$ cat src/rtl/adc_init_seq.sv
`timescale 1ns/1ps
// adc_init_seq: power-up sequencer for a bank of ADCs.
// Pulses ADC reset, waits to settle, then configures each enabled ADC with retries.
module adc_init_seq #(
  parameter int NADC         = 6,
  parameter int RST_TICKS    = 2,
  parameter int SETTLE_TICKS = 4,
  parameter int TIME_OUT     = 5,
  parameter int MAX_RETRY    = 2
) (
  input  logic            CLK,
  input  logic            RST_B,
  input  logic            TICK,
  input  logic            START,
  input  logic [NADC-1:0] ADC_MASK,
  input  logic            CFG_DONE,
  output logic            ADC_RST,
  output logic            CFG_REQ,
  output logic [2:0]      CFG_SEL,
  output logic            RUN,
  output logic            FAIL,
  output logic [NADC-1:0] FAIL_MAP
);

  typedef enum logic [2:0] {
    IDLE, RST_ADC, SETTLE, SCAN, REQ, WAIT, DONE
  } state_t;

  state_t          state, state_nxt;
  logic [11:0]     cnt, cnt_nxt;
  logic [3:0]      idx, idx_nxt;
  logic [7:0]      retry, retry_nxt;
  logic [NADC-1:0] map, map_nxt;
  logic [12:0]     cnt_inc;
  logic            mask_bit;
  logic            tick_rst, tick_set, tick_to;
  logic            restart;

  assign cnt_inc  = {1'b0, cnt} + 13'd1;
  assign tick_rst = TICK && (cnt_inc == 13'(RST_TICKS));
  assign tick_set = TICK && (cnt_inc == 13'(SETTLE_TICKS));
  assign tick_to  = TICK && (cnt_inc == 13'(TIME_OUT));
  assign restart  = START && (state != IDLE);

  // Enable bit of the ADC currently indexed (0 once past the last ADC).
  always_comb begin
    mask_bit = 1'b0;
    for (int i = 0; i < NADC; i++)
      if (idx == 4'(i)) mask_bit = ADC_MASK[i];
  end

  // Next-state, index/retry bookkeeping and saturating tick counter.
  always_comb begin
    state_nxt = state;
    idx_nxt   = idx;
    retry_nxt = retry;
    map_nxt   = map;
    cnt_nxt   = cnt;
    if (TICK && cnt != 12'hFFF)
      cnt_nxt = cnt + 12'd1;
    case (state)
      IDLE:    state_nxt = RST_ADC;
      RST_ADC: if (tick_rst) state_nxt = SETTLE;
      SETTLE: begin
        if (tick_set) begin
          state_nxt = SCAN;
          idx_nxt   = 4'd0;
          retry_nxt = 8'd0;
        end
      end
      SCAN: begin
        if (idx == 4'(NADC))
          state_nxt = DONE;
        else if (!mask_bit)
          idx_nxt = idx + 4'd1;
        else
          state_nxt = REQ;
      end
      REQ:  state_nxt = WAIT;
      WAIT: begin
        if (CFG_DONE) begin
          idx_nxt   = idx + 4'd1;
          retry_nxt = 8'd0;
          state_nxt = SCAN;
        end else if (tick_to) begin
          state_nxt = SCAN;
          if (retry < 8'(MAX_RETRY)) begin
            retry_nxt = retry + 8'd1;
          end else begin
            for (int i = 0; i < NADC; i++)
              if (idx == 4'(i)) map_nxt[i] = 1'b1;
            idx_nxt   = idx + 4'd1;
            retry_nxt = 8'd0;
          end
        end
      end
      DONE:    state_nxt = DONE;
      default: state_nxt = IDLE;
    endcase
    if (restart) begin
      state_nxt = RST_ADC;
      idx_nxt   = 4'd0;
      retry_nxt = 8'd0;
      map_nxt   = '0;
    end
    if (restart || state_nxt != state)
      cnt_nxt = 12'd0;
  end

  // State and datapath registers.
  always_ff @(posedge CLK or negedge RST_B) begin
    if (!RST_B) begin
      state <= IDLE;
      cnt   <= 12'd0;
      idx   <= 4'd0;
      retry <= 8'd0;
      map   <= '0;
    end else begin
      state <= state_nxt;
      cnt   <= cnt_nxt;
      idx   <= idx_nxt;
      retry <= retry_nxt;
      map   <= map_nxt;
    end
  end

  assign ADC_RST  = (state == IDLE) || (state == RST_ADC);
  assign CFG_REQ  = (state == REQ) || (state == WAIT);
  assign CFG_SEL  = idx[2:0];
  assign RUN      = (state == DONE) && (map == '0);
  assign FAIL     = (state == DONE) && (map != '0);
  assign FAIL_MAP = map;

endmodule

$ cat config.mk
export PLATFORM = ihp-sg13g2
export DESIGN_NAME = adc_init_seq
export DESIGN_NICKNAME = d
export VERILOG_FILES = /design/src/rtl/adc_init_seq.sv
export SDC_FILE = /design/constraint.sdc
export NUM_CORES = 1
export LEC_CHECK = 0
export BUFFER_PORTS_ARGS = -buffer_cell sg13g2_buf_2
export CAP_MARGIN = 10
export CORE_AREA = 18 18 95 98
export DETAILED_ROUTE_END_ITERATION = 7
export DIE_AREA = 0 0 113 116
export PLACE_DENSITY = 0.78
export RECOVER_POWER = 100
export SYNTH_ARGS = -nofsm -noshare
export SYNTH_HDL_FRONTEND = slang
export SYNTH_SLANG_ARGS = --single-unit
$ cat constraint.sdc
create_clock -name CLK -period 2 [get_ports CLK]
set_input_delay 0.1 -clock CLK [delete_from_list [all_inputs] [get_ports CLK]]
set_output_delay 0.1 -clock CLK [all_outputs]
set_load 0.05 [all_outputs]
Yosys cells after proc, flatten, opt, wreduce, memory -nomap -nowiden

Cells that the tools add are included.

Bits in registers: 33
Bits in latches: 0
RAM bits: 0
ROM bits: 0
Input bits: 11
Output and inout port bits: 13
Word-level logic and storage cells: 114
Memories kept: 0

Add/subtract/negate cells: 4
Multiply operators: 0
Div/mod/pow operators: 0
Order comparisons: 1
Equality and inequality tests: 24
Shift operators: 0
Mux-type cells: 41
Bitwise operators: 0
Reductions and logical operators: 34

Operators with widths:

| kind                                               | number |
|---|---|
| 2-to-1 mux 8 bit                                   | 5 |
| 2-to-1 mux 6 bit                                   | 5 |
| AND reduction 5 bit                                | 6 |
| 2-to-1 mux 4 bit                                   | 7 |
| == test 13 x 3 -> 1 bit, second input constant     | 2 |
| 2-to-1 mux 12 bit                                  | 2 |
| 2-to-1 mux 3 bit                                   | 7 |
| one-hot mux 3 bit (7 select lines)                 | 1 |
| nonzero test 2 bit                                 | 9 |
| one-hot mux 8 bit (2 select lines)                 | 1 |
| adder 12 x 1 -> 13 bit, second input constant      | 1 |
| == test 13 x 2 -> 1 bit, second input constant     | 1 |
| adder 12 x 1 -> 12 bit, second input constant      | 1 |
| == test 4 x 3 -> 1 bit, second input constant      | 3 |
| 2-to-1 mux 1 bit                                   | 12 |
| inequality test 12 bit, second input constant      | 1 |
| one-hot mux 4 bit (3 select lines)                 | 1 |
| == test 3 bit, second input constant               | 3 |
| inequality test 3 bit, second input constant       | 3 |
| adder 8 x 1 -> 8 bit, second input constant        | 1 |
| == test 4 x 2 -> 1 bit, second input constant      | 2 |
| < comparator 8 x 2 -> 1 bit, second input constant | 1 |
| inequality test 4 bit, second input constant       | 2 |
| logical AND 1 bit                                  | 7 |
| 16 further kinds                                   | 20 |

Depth between registers and ports, before layout

Gate-level depths: netlist of the first run.

Depth after elaboration: 14
Gate-level depth with buffers: 8
Depth with buffers taken out: 6

Worst setup path after synthesis of the first run

OpenSTA, ideal clock, no wires.

Kind: register to register
Start: register idx[0]
End: register cnt[8]
Arrival time: 1.252 ns
Required time: 1.865 ns
Setup slack: 0.614 ns
Cell stages (with the launch flop): 9
Clock period less this slack: 1.386 ns
Cells stage by stage: dfrbpq_1 -> buf_16 -> mux2_1 -> nand3_1 -> nand4_1 -> o21ai_1 -> a221oi_1 -> buf_4 -> nor4_2

Word-level cells in the longest chain between the ends: 14
Elaborated cells on any way between the ends: 21

Ends and longest elaborated chain:

| item                                                           | line | text |
|---|---|---|
| start: declaration                                             | 31   | `logic [3:0] idx, idx_nxt;` |
| start signal: assignment                                       | 121  | `idx <= idx_nxt;` |
| zero test 4 bit                                                | 49   | `if (idx == 4'(i)) mask_bit = ADC_MASK[i];` |
| 2-to-1 mux 1 bit (6 in a row)                                  | 49   |  |
| 2-to-1 mux 3 bit                                               | 74   | `else if (!mask_bit)` |
| 2-to-1 mux 3 bit *                                             | 72   | `if (idx == 4'(NADC))` |
| one-hot mux 3 bit (7 select lines) *                           | 61   | `case (state)` |
| 2-to-1 mux 3 bit *                                             | 100  | `if (restart) begin` |
| inequality test 3 bit *                                        | 106  | `if (restart \|\| state_nxt != state)` |
| logical OR 1 bit *                                             | 106  |  |
| 2-to-1 mux 12 bit / nonzero test 2 bit (equally long branches) | n/a  |  |
| end signal: assignment                                         | 120  | `cnt <= cnt_nxt;` |
| end: declaration                                               | 30   | `logic [11:0] cnt, cnt_nxt;` |

Mark *: on every way between the ends. The rest lies on a longest branch, timed or not.
A chain may end at the register's enable or synchronous reset.

Final worst setup path of the first run

Start: register idx[0]
End: register cnt[5]

Same word-level chain as after synthesis.

==> results by group, run 1 <==
Die
  – Die area: 0.01311 mm2
  – # IOs: 24
  – Die Wd: 113 um
  – Die H: 116 um
  – # rows: 20
  – Tap cell count: 0
  – Core ar.: 0.005770 mm2
  – Initial Utilization: 0.5616

Timing
  – Worst Skew: 0.009797 ns
  – Final-report max-slew violation count: 0
  – Post-route clock period utilization: 0.8633
  – Setup TNS: 0 ns
  – RSZ-0062 raised after global routing: no
  – Slew HR: 0.8395
  – Count of final setup violators: 0
  – Final Hold Fails: 0
  – Max Clk Rate: 579.2 MHz
  – Tmin final: 1.727 ns
  – Pins over their fanout limit: 0
  – Worst Max-Slew Pin Slew: 0.4023 ns

Yosys
  – Cell variety after synth: 31
  – Syn nets: 224
  – Cell Area, Synth: 0.003241 mm2
  – Post-synth top area cell: dfrbpq_1
  – Yosys warns: 1
  – Sequential fraction of the synthesis area: 0.4082
  – Syn_area_per_cell: 15.21 um2
  – Synth top area share: 0.4082
  – Flop and latch count out of synthesis: 27
  – Syn Inst Count: 213
  – Ranking of synthesized cells by area: dfrbpq_1 41%, nor2_1 4.9%, nor3_2 4.0%

Final layout
  – # diodes: 0
  – Share of layout cells above drive strength 1: 0.07347
  – Post-route cell area: 0.003391 mm2
  – Syn-to-layout area delta: 4.647%
  – Total Nets Final: 257

Worst setup path
  – Critical path required time: 2.06 ns
  – R2R Path Start: idx[0]
  – Worst path depth: 7
  – Worst Setup End Kind: flop
  – Crit path launch type: flop
  – Max FO, Critical Path: 8
  – Critical Path Max Stage Delay: 0.32 ns
  – Crit path max-delay cell type: a221oi_1
  – Dominant delay contributor by cell family on the critical path: simple AND/OR/NAND/NOR gates
  – CP startpoint: idx[0]
  – Critical path class: reg -> reg
  – Arrival time worst endpoint: 1.78 ns
  – Worst R2R Setup Slack: 0.27 ns
  – Cell Chain, Critical Path: mux2_1 > nand3_1 > nand4_1 > a221oi_1 > inv_1 > buf_1 > nor3_1
  – Worst Path Buf+Inv: 2
  – Crit path to: cnt[5]
  – FF-to-FF path depth: 7
  – RR Endpoint: cnt[5]

Clocking
  – Clock Tree Root: buf_4
  – # Post-CTS Setup Buffers: 0
  – Worst skew pair latency: 0.20 ns
  – Depth of the CTS H-tree: 2
  – Sink Count: 27
  – CTS tree: built
  – Clock-pin slew on the worst setup and hold paths: 0.05 ns
  – Post-CTS Resized: 0
  – # hold bufs at CTS: 0
  – CTS max path bufs: 2
  – Total CTS buffers: 5

Power
  – Static Leak: 159.0 nW
  – Tot Pwr: 0.001481 W
  – Pwr dens: 436.7 mW/mm2
  – Peak supply drop: 4.170 mV

Place
  – I/O Buffers: 23
  – RePlAce Congestion: 0.4666
  – Area after DPL: 0.003418 mm2
  – DP Wirelength: 4639 um

Detailed routing
  – Detail Route Antenna Nets: 0
  – Remaining DRCs: 0
  – Metal4 wire length: 315 um
  – Post-DR wirelength/cell: 23.47 um
  – Vias/cell: 6.669
  – Final wirelength: 5750 um
  – Drt first-iter violations: 204
  – Via count: 1,634
  – Max layer used: Metal4
  – 1st-pass router iterations: 4
  – Metal2 WL: 3192 um
  – WL Metal3: 2241 um

Global route
  – GRT Total Usage: 0.06569
  – GR Overflow Total: 0
  – First-pass GRT wire length: 9864 um
  – Initial antenna violation count: 0
  – Largest net degree at the start of global routing: 9
  – Vias in the first global route: 1,640

Run
  – Number of max-cap violations: 0

Run status
  – Status: finished clean

Worst hold path
  – Worst Hold Class: in -> reg
## synthesized netlist by cell type
| cell | number |
|---|---|
| and2_1 | 7 |
| nor4_1 | 3 |
| nand3_1 | 13 |
| or4_1 | 1 |
| nor2b_1 | 7 |
| xor2_1 | 3 |
| nor3_2 | 8 |
| nand4_1 | 10 |
| mux2_1 | 4 |
| buf_1 | 6 |
| a221oi_1 | 4 |
| nor2_1 | 22 |
| a22oi_1 | 7 |
| nand2_1 | 17 |
| o21ai_1 | 11 |
| buf_16 | 1 |
| nor2b_2 | 1 |
| dfrbpq_1 | 27 |
| nor4_2 | 4 |
| and3_1 | 4 |
| inv_1 | 12 |
| xnor2_1 | 4 |
| nor2_2 | 1 |
| a21o_1 | 3 |
| nor3_1 | 6 |
| and4_1 | 5 |
| or3_1 | 1 |
| or2_1 | 6 |
| nand2b_1 | 6 |
| buf_4 | 2 |
| a21oi_1 | 7 |
## cell families after synthesis
| kind of cell | synth area share |
|---|---|
| mux | 0.02240 |
| flops | 0.4082 |
| xor+xnor | 0.03136 |
| simple gates | 0.3780 |
| buf+inv | 0.05656 |
| compound gates | 0.1035 |
## flip-flops by register name, summed over array words and instances (netlist names)
name	flops
FAIL_MAP	6
state	3
retry	2
cnt	12
idx	4
## final cells by class
cell class,instances,area (um2)
fill,331,2379
timing repair buffer,35,270.3
clock buffer,5,72.58
inverter,12,65.32
clock inverter,1,5.443
sequential,27,1323
multi-input combinational,165,1655
## power by group
part	total, W	internal [W]	switching, W
Combinational	0.000429	0.000140	0.000289
Sequential	0.000845	0.000807	0.0000385
Clock	0.000206	0.0000940	0.000112
Total	0.00148	0.00104	0.000440
## worst register-to-register path: stages (launching register included)
cell,delay [ns]
dfrbpq_1,0.26
mux2_1,0.19
nand3_1,0.06
nand4_1,0.28
a221oi_1,0.32
inv_1,0.22
buf_1,0.14
nor3_1,0.11
## metrics by stage
step	worst slack, ns	hold WS, ns	utilization	cells
6_report	0.2735	0.1501	0.5877	245
5_1_grt	0.07058	0.1727	0.5877	245
4_1_cts	0.1987	0.1154	0.6060	245
3_5_place_dp	0.2287	0.2875	0.5925	239
3_3_place_gp	0.2544	0.2916	0.5925	239
2_1_floorplan	0.6137	0.1970	-	213
## worst min-delay path by stage
stage                            from          end  slack, ns  cells after the start
after floorplan                 RST_B  FAIL_MAP[0]       0.20                      0
after global placement    FAIL_MAP[4]  FAIL_MAP[4]       0.29                      2
final                            TICK       cnt[0]       0.15                      3
after global routing             TICK       cnt[0]       0.17                      3
after detailed placement  FAIL_MAP[5]  FAIL_MAP[5]       0.29                      2
after CTS                       RST_B       cnt[6]       0.12                      1
## per-layer routing
metal   up-vias  GRT usage
Metal5        -          0
Metal4        0  0.0007040
Metal3       68    0.09152
Metal2      717     0.1795
Metal1      849          -
## cell usage in the layout, fill, tap and decap left out, drive strengths merged
master | netlist | routed
buf | 9 | 40
dfrbpq | 27 | 27
nor2 | 23 | 23
nand2 | 17 | 17
nor3 | 14 | 14
nand3 | 13 | 13
inv | 12 | 13
o21ai | 11 | 11
nand4 | 10 | 10
nor2b | 8 | 8
and2 | 7 | 7
a22oi | 7 | 7
a21oi | 7 | 7
nor4 | 7 | 7
nand2b | 6 | 6
or2 | 6 | 6
and4 | 5 | 5
mux2 | 4 | 4
a221oi | 4 | 4
and3 | 4 | 4
xnor2 | 4 | 4
a21o | 3 | 3
xor2 | 3 | 3
or3 | 1 | 1
or4 | 1 | 1
Power figures use the tool's default switching activity.
==> run 2: changes to the inputs <==
Settings changed: CAP_MARGIN 10 to 20, RECOVER_POWER 100 to 50.
==> run 2 against run 1 <==
Effect of this change:
- cell area grew 2.7%
- worst hold slack gained 0.015 ns
- core utilization grew 1.6 points
- highest routed layer is now Metal5
- setup slack lost 0.063 ns
- via count shrank 1.4%
- sequential share of layout area shrank 1.0 points
- clock-buffer cell count is the same
==> results by group, run 2 (synthesized netlist as in run 1, its figures left out) <==
Global route
  – Grt Metal2 use: 0.1795
  – Metal3 usage: 0.09152
  – GRT Total Usage: 0.06569
  – GR Util Metal4: 0.0007040
  – First-pass GRT wire length: 9864 um
  – GR Overflow Total: 0
  – Vias in the first global route: 1,640
  – Initial antenna violation count: 0
  – Largest net degree at the start of global routing: 9
  – GRT Max-Usage Layer: Metal2

Clocking
  – Clock-pin slew on the worst setup and hold paths: 0.06 ns
  – # hold bufs at CTS: 0
  – Depth of the CTS H-tree: 2
  – # Post-CTS Setup Buffers: 0
  – Post-CTS Resized: 0
  – CTS max path bufs: 2
  – CTS tree: built
  – Clock Tree Root: buf_4
  – Worst skew pair latency: 0.20 ns
  – Total CTS buffers: 5
  – Sink Count: 27

Timing
  – Count of final setup violators: 0
  – Setup TNS: 0 ns
  – Slew HR: 0.8154
  – RSZ-0062 raised after global routing: no
  – Worst Skew: 0.01237 ns
  – Pins over their fanout limit: 0
  – Post-route clock period utilization: 0.8946
  – Final WS setup: 0.2109 ns
  – Max Clk Rate: 558.9 MHz
  – Final-report max-slew violation count: 0
  – Worst Max-Slew Pin Slew: 0.4630 ns
  – Tmin final: 1.789 ns
  – Final Hold Fails: 0

Power
  – Static Leak: 155.4 nW
  – Peak supply drop: 4.220 mV
  – Pwr dens: 431.2 mW/mm2
  – Tot Pwr: 0.001502 W

Final layout
  – Max FFs per register: 12
  – Share of layout cells above drive strength 1: 0.1429
  – Most frequent cells in the layout: 27 x dfrbpq_1, 22 x nor2_1, 19 x buf_1
  – Total Nets Final: 257
  – Cell Count, Final, Fillers Out: 245
  – Commonest non-fill, non-tap cell in the layout: dfrbpq_1
  – Largest Register: cnt
  – # diodes: 0
  – Syn-to-layout area delta: 7.503%

Worst setup path
  – Crit path max-delay cell type: nand4_1
  – R2R Path Start: idx[0]
  – Worst Path Buf+Inv: 1
  – Cell Chain, Critical Path: mux2_1 > nand3_1 > nand4_1 > o21ai_1 > a221oi_1 > buf_1 > nor3_2
  – Crit path launch type: flop
  – Critical path class: reg -> reg
  – Max FO, Critical Path: 8
  – Dominant delay contributor by cell family on the critical path: compound AO/OA/AOI/OAI gates
  – Arrival time worst endpoint: 1.85 ns
  – Worst Setup End Kind: flop
  – Critical path required time: 2.06 ns
  – Critical Path Max Stage Delay: 0.28 ns
  – CP startpoint: idx[0]

Die
  – Core ar.: 0.005770 mm2
  – # IOs: 24
  – Initial Utilization: 0.5616
  – Die H: 116 um
  – Die Wd: 113 um
  – # rows: 20
  – Tap cell count: 0
  – Die area: 0.01311 mm2

Worst hold path
  – Hold Startpoint: TICK
  – Worst Hold Class: in -> reg

Place
  – DP Wirelength: 4639 um
  – Dpl cells: 239
  – I/O Buffers: 23
  – RePlAce Congestion: 0.4666
  – DP Worst Slack: 0.2287 ns

Detailed routing
  – Post-DR wirelength/cell: 23.45 um
  – Vias/cell: 6.576
  – Remaining DRCs: 0
  – Detail Route Antenna Nets: 0
  – Via count: 1,611
  – Final wirelength: 5745 um
  – 1st-pass router iterations: 4
  – Drt first-iter violations: 198

Run status
  – Status: finished clean

Run
  – Number of max-cap violations: 0
==> run 2: worst paths after layout <==
path | to | slack, ns | cells past startpoint
setup / recovery | cnt[7] | 0.21 | 7
hold / removal | cnt[0] | 0.16 | 3
setup reg to reg | cnt[7] | 0.21 | 7
hold reg to reg | FAIL_MAP[5] | 0.30 | 2
max in group asynchronous | idx[3] | 1.30 | 3
min in group asynchronous | cnt[6] | 0.18 | 1
==> run 2: stage by stage <==
| stage | instance area, um2 | utilization | hold slack, ns |
|---|---|---|---|
| after floorplan | 3241 | - | 0.1970 |
| after global placement | 3418 | 0.5925 | 0.2916 |
| after detailed placement | 3418 | 0.5925 | 0.2875 |
| after CTS | 3496 | 0.6060 | 0.1154 |
| after global routing | 3484 | 0.6038 | 0.1780 |
| final | 3484 | 0.6038 | 0.1647 |
==> run 2: metal layers <==
metal / vias to the layer above / routed length, um
Metal5: - / 1
Metal4: 2 / 263
Metal3: 59 / 2218
Metal2: 702 / 3261
Metal1: 848 / -
==> run 2: tightest hold or removal path, cell delays in order <==
cell and delay (ns):
buf_2 0.09, nor2_1 0.08, nor4_2 0.04
==> run 2: layout make-up <==
| class | count | area [um2] |
|---|---|---|
| repair buffers | 35 | 283.0 |
| clock inverters | 1 | 5.443 |
| clock buffers | 5 | 72.58 |
| flip-flops and latches | 27 | 1323 |
| inverters | 12 | 65.32 |
| fillers | 319 | 2286 |
| multi-input cells | 165 | 1735 |
==> run 2: power by group <==
group          total [W]  internal, W  switching (W)
Clock           0.000208    0.0000941       0.000114
Combinational   0.000449     0.000148       0.000301
Sequential      0.000845     0.000807      0.0000389
==> run 3: changes to the inputs <==
Settings changed: ABC_CLOCK_PERIOD_IN_PS set to 1550, CORE_AREA 18 18 95 98 to 18 18 98 101, DIE_AREA 0 0 113 116 to 0 0 116 119, PLACE_DENSITY 0.78 to 0.76, REMOVE_ABC_BUFFERS set to 1.
Clock period 2 ns to 1.55 ns, I/O delays scaled along.
==> run 3 against run 2 <==
Effect of this change:
- critical path depth up 1
- largest cell class unchanged
- die area increased by 5.3%
- flip-flop and latch count unchanged
- core utilization is 3.9 points lower
- clock power grew 32%
- highest routed layer is now Metal4
- cell area rose by 2.6%
==> results by group, run 3 (synthesized netlist as in run 1, its figures left out) <==
Die
  – Die area: 0.01380 mm2
  – Die Wd: 116 um
  – Core ar.: 0.006325 mm2
  – # IOs: 24
  – # rows: 21
  – Initial Utilization: 0.5123
  – Tap cell count: 0
  – Die H: 119 um

Worst setup path
  – CP startpoint: cnt[4]
  – Critical path class: reg -> reg
  – R2R Path Start: cnt[4]
  – FF-to-FF path depth: 8
  – Worst R2R Setup Slack: 0.13 ns
  – Crit path launch type: flop
  – Worst Setup End Kind: flop
  – Arrival time worst endpoint: 1.50 ns
  – Critical path required time: 1.63 ns
  – RR Endpoint: cnt[6]
  – Crit path to: cnt[6]
  – Max FO, Critical Path: 8

Final layout
  – Commonest non-fill, non-tap cell in the layout: dfrbpq_1
  – Most frequent cells in the layout: 26 x dfrbpq_1, 24 x buf_1, 22 x nor2_1
  – Multi-input gate area: 0.001735 mm2
  – # diodes: 0
  – Max FFs per register: 12
  – Post-route cell area: 0.003573 mm2
  – FF/Latch Area: 0.001325 mm2
  – # fillers: 378
  – Total Nets Final: 266
  – Largest Register: cnt
  – Share of layout cells above drive strength 1: 0.1575
  – Syn-to-layout area delta: 10.25%

Detailed routing
  – Drt first-iter violations: 121
  – 1st-pass router iterations: 4
  – Metal4 wire length: 284 um
  – Final wirelength: 5676 um
  – Via count: 1,599
  – Vias/cell: 6.295
  – Detail Route Antenna Nets: 0
  – Metal2 WL: 3088 um
  – WL Metal3: 2303 um
  – Post-DR wirelength/cell: 22.35 um
  – Remaining DRCs: 0

Power
  – Peak supply drop: 4.611 mV
  – Pwr dens: 553.6 mW/mm2
  – Static Leak: 182.7 nW

Timing
  – Final-report max-slew violation count: 0
  – Worst Max-Slew Pin Slew: 0.3261 ns
  – Count of final setup violators: 0
  – Setup TNS: 0 ns
  – Pins over their fanout limit: 0
  – Tmin final: 1.415 ns
  – RSZ-0062 raised after global routing: no
  – Final Hold Fails: 0
  – Slew HR: 0.8699
  – Max Clk Rate: 706.5 MHz
  – Post-route clock period utilization: 0.9132
  – Worst Skew: 0.007989 ns

Run status
  – Status: finished clean

Clocking
  – CTS max path bufs: 2
  – # Post-CTS Setup Buffers: 0
  – Worst skew pair latency: 0.20 ns
  – Depth of the CTS H-tree: 2
  – Clock Tree Root: buf_4
  – Sink Count: 27
  – Total CTS buffers: 5
  – Clock-pin slew on the worst setup and hold paths: 0.05 ns
  – CTS tree: built

Global route
  – First-pass GRT wire length: 9698 um
  – Vias in the first global route: 1,642
  – GR Overflow Total: 0
  – Initial antenna violation count: 0
  – Largest net degree at the start of global routing: 9
  – GRT Total Usage: 0.06116

Place
  – I/O Buffers: 23
  – RePlAce Congestion: 0.4746
  – Area after DPL: 0.003504 mm2
  – DP Wirelength: 4572 um

Worst hold path
  – Worst Hold Class: in -> reg
  – Hold Startpoint: START

Run
  – Number of max-cap violations: 0
[run 3: cell count changes in the layout (fill, tap and decap cells not counted), sizes merged]
cell	change
buf	+9
[run 3: report_power, final]
group | internal (W) | switching, W
logic | 0.000224 | 0.000379
clock network | 0.000122 | 0.000152
registers | 0.00104 | 0.0000589
[run 3: per-stage QoR]
step           total power [W]  std cells  hold slack, ns  utilization  setup WS, ns
2_1_floorplan         0.001506        204          0.1334            -       -0.2985
3_3_place_gp          0.001705        248          0.2416       0.5539        0.1356
3_5_place_dp          0.001711        248          0.2403       0.5539       0.08024
4_1_cts               0.001982        254         0.01897       0.5663       0.06667
5_1_grt               0.002083        254         0.01517       0.5648       0.01496
6_report              0.001978        254         0.03312       0.5648        0.1346
[run 3: critical path, stage by stage, from the launching register on]
cell	delay (ns)
dfrbpq_1	0.22
nor4_2	0.17
nor2b_2	0.17
and4_1	0.20
o21ai_1	0.08
a221oi_1	0.14
buf_2	0.16
buf_8	0.11
nor3_2	0.04
[run 3: timing repair]
| action | in CTS | in global routing |
|---|---|---|
| setup endpoints to repair | 0 | 12 |
| resized for setup | 0 | 3 |
| hold buffers | 0 | 0 |
[run 3: metal layers]
| metal | share of wire | track usage | vias to the layer above |
|---|---|---|---|
| Metal5 | 0 | 0 | - |
| Metal4 | 0.050 | 0.005620 | 0 |
| Metal3 | 0.41 | 0.08717 | 42 |
| Metal2 | 0.54 | 0.1640 | 694 |
| Metal1 | - | - | 863 |
[run 3: worst min path at each step]
stage | end | slack (ns) | cells past startpoint
floorplan | state[1] | 0.13 | 1
global placement | state[1] | 0.24 | 2
detailed placement | state[1] | 0.24 | 2
CTS | state[1] | 0.02 | 2
global route | state[1] | 0.02 | 2
finish | state[1] | 0.03 | 2
[run 3: final cells by class]
| cell class | instances | share of cell area |
|---|---|---|
| multi-input cells | 165 | 0.4855 |
| flip-flops and latches | 27 | 0.3707 |
| repair buffers | 44 | 0.1036 |
| clock buffers | 5 | 0.02031 |
| inverters | 12 | 0.01828 |
| clock inverters | 1 | 0.001524 |
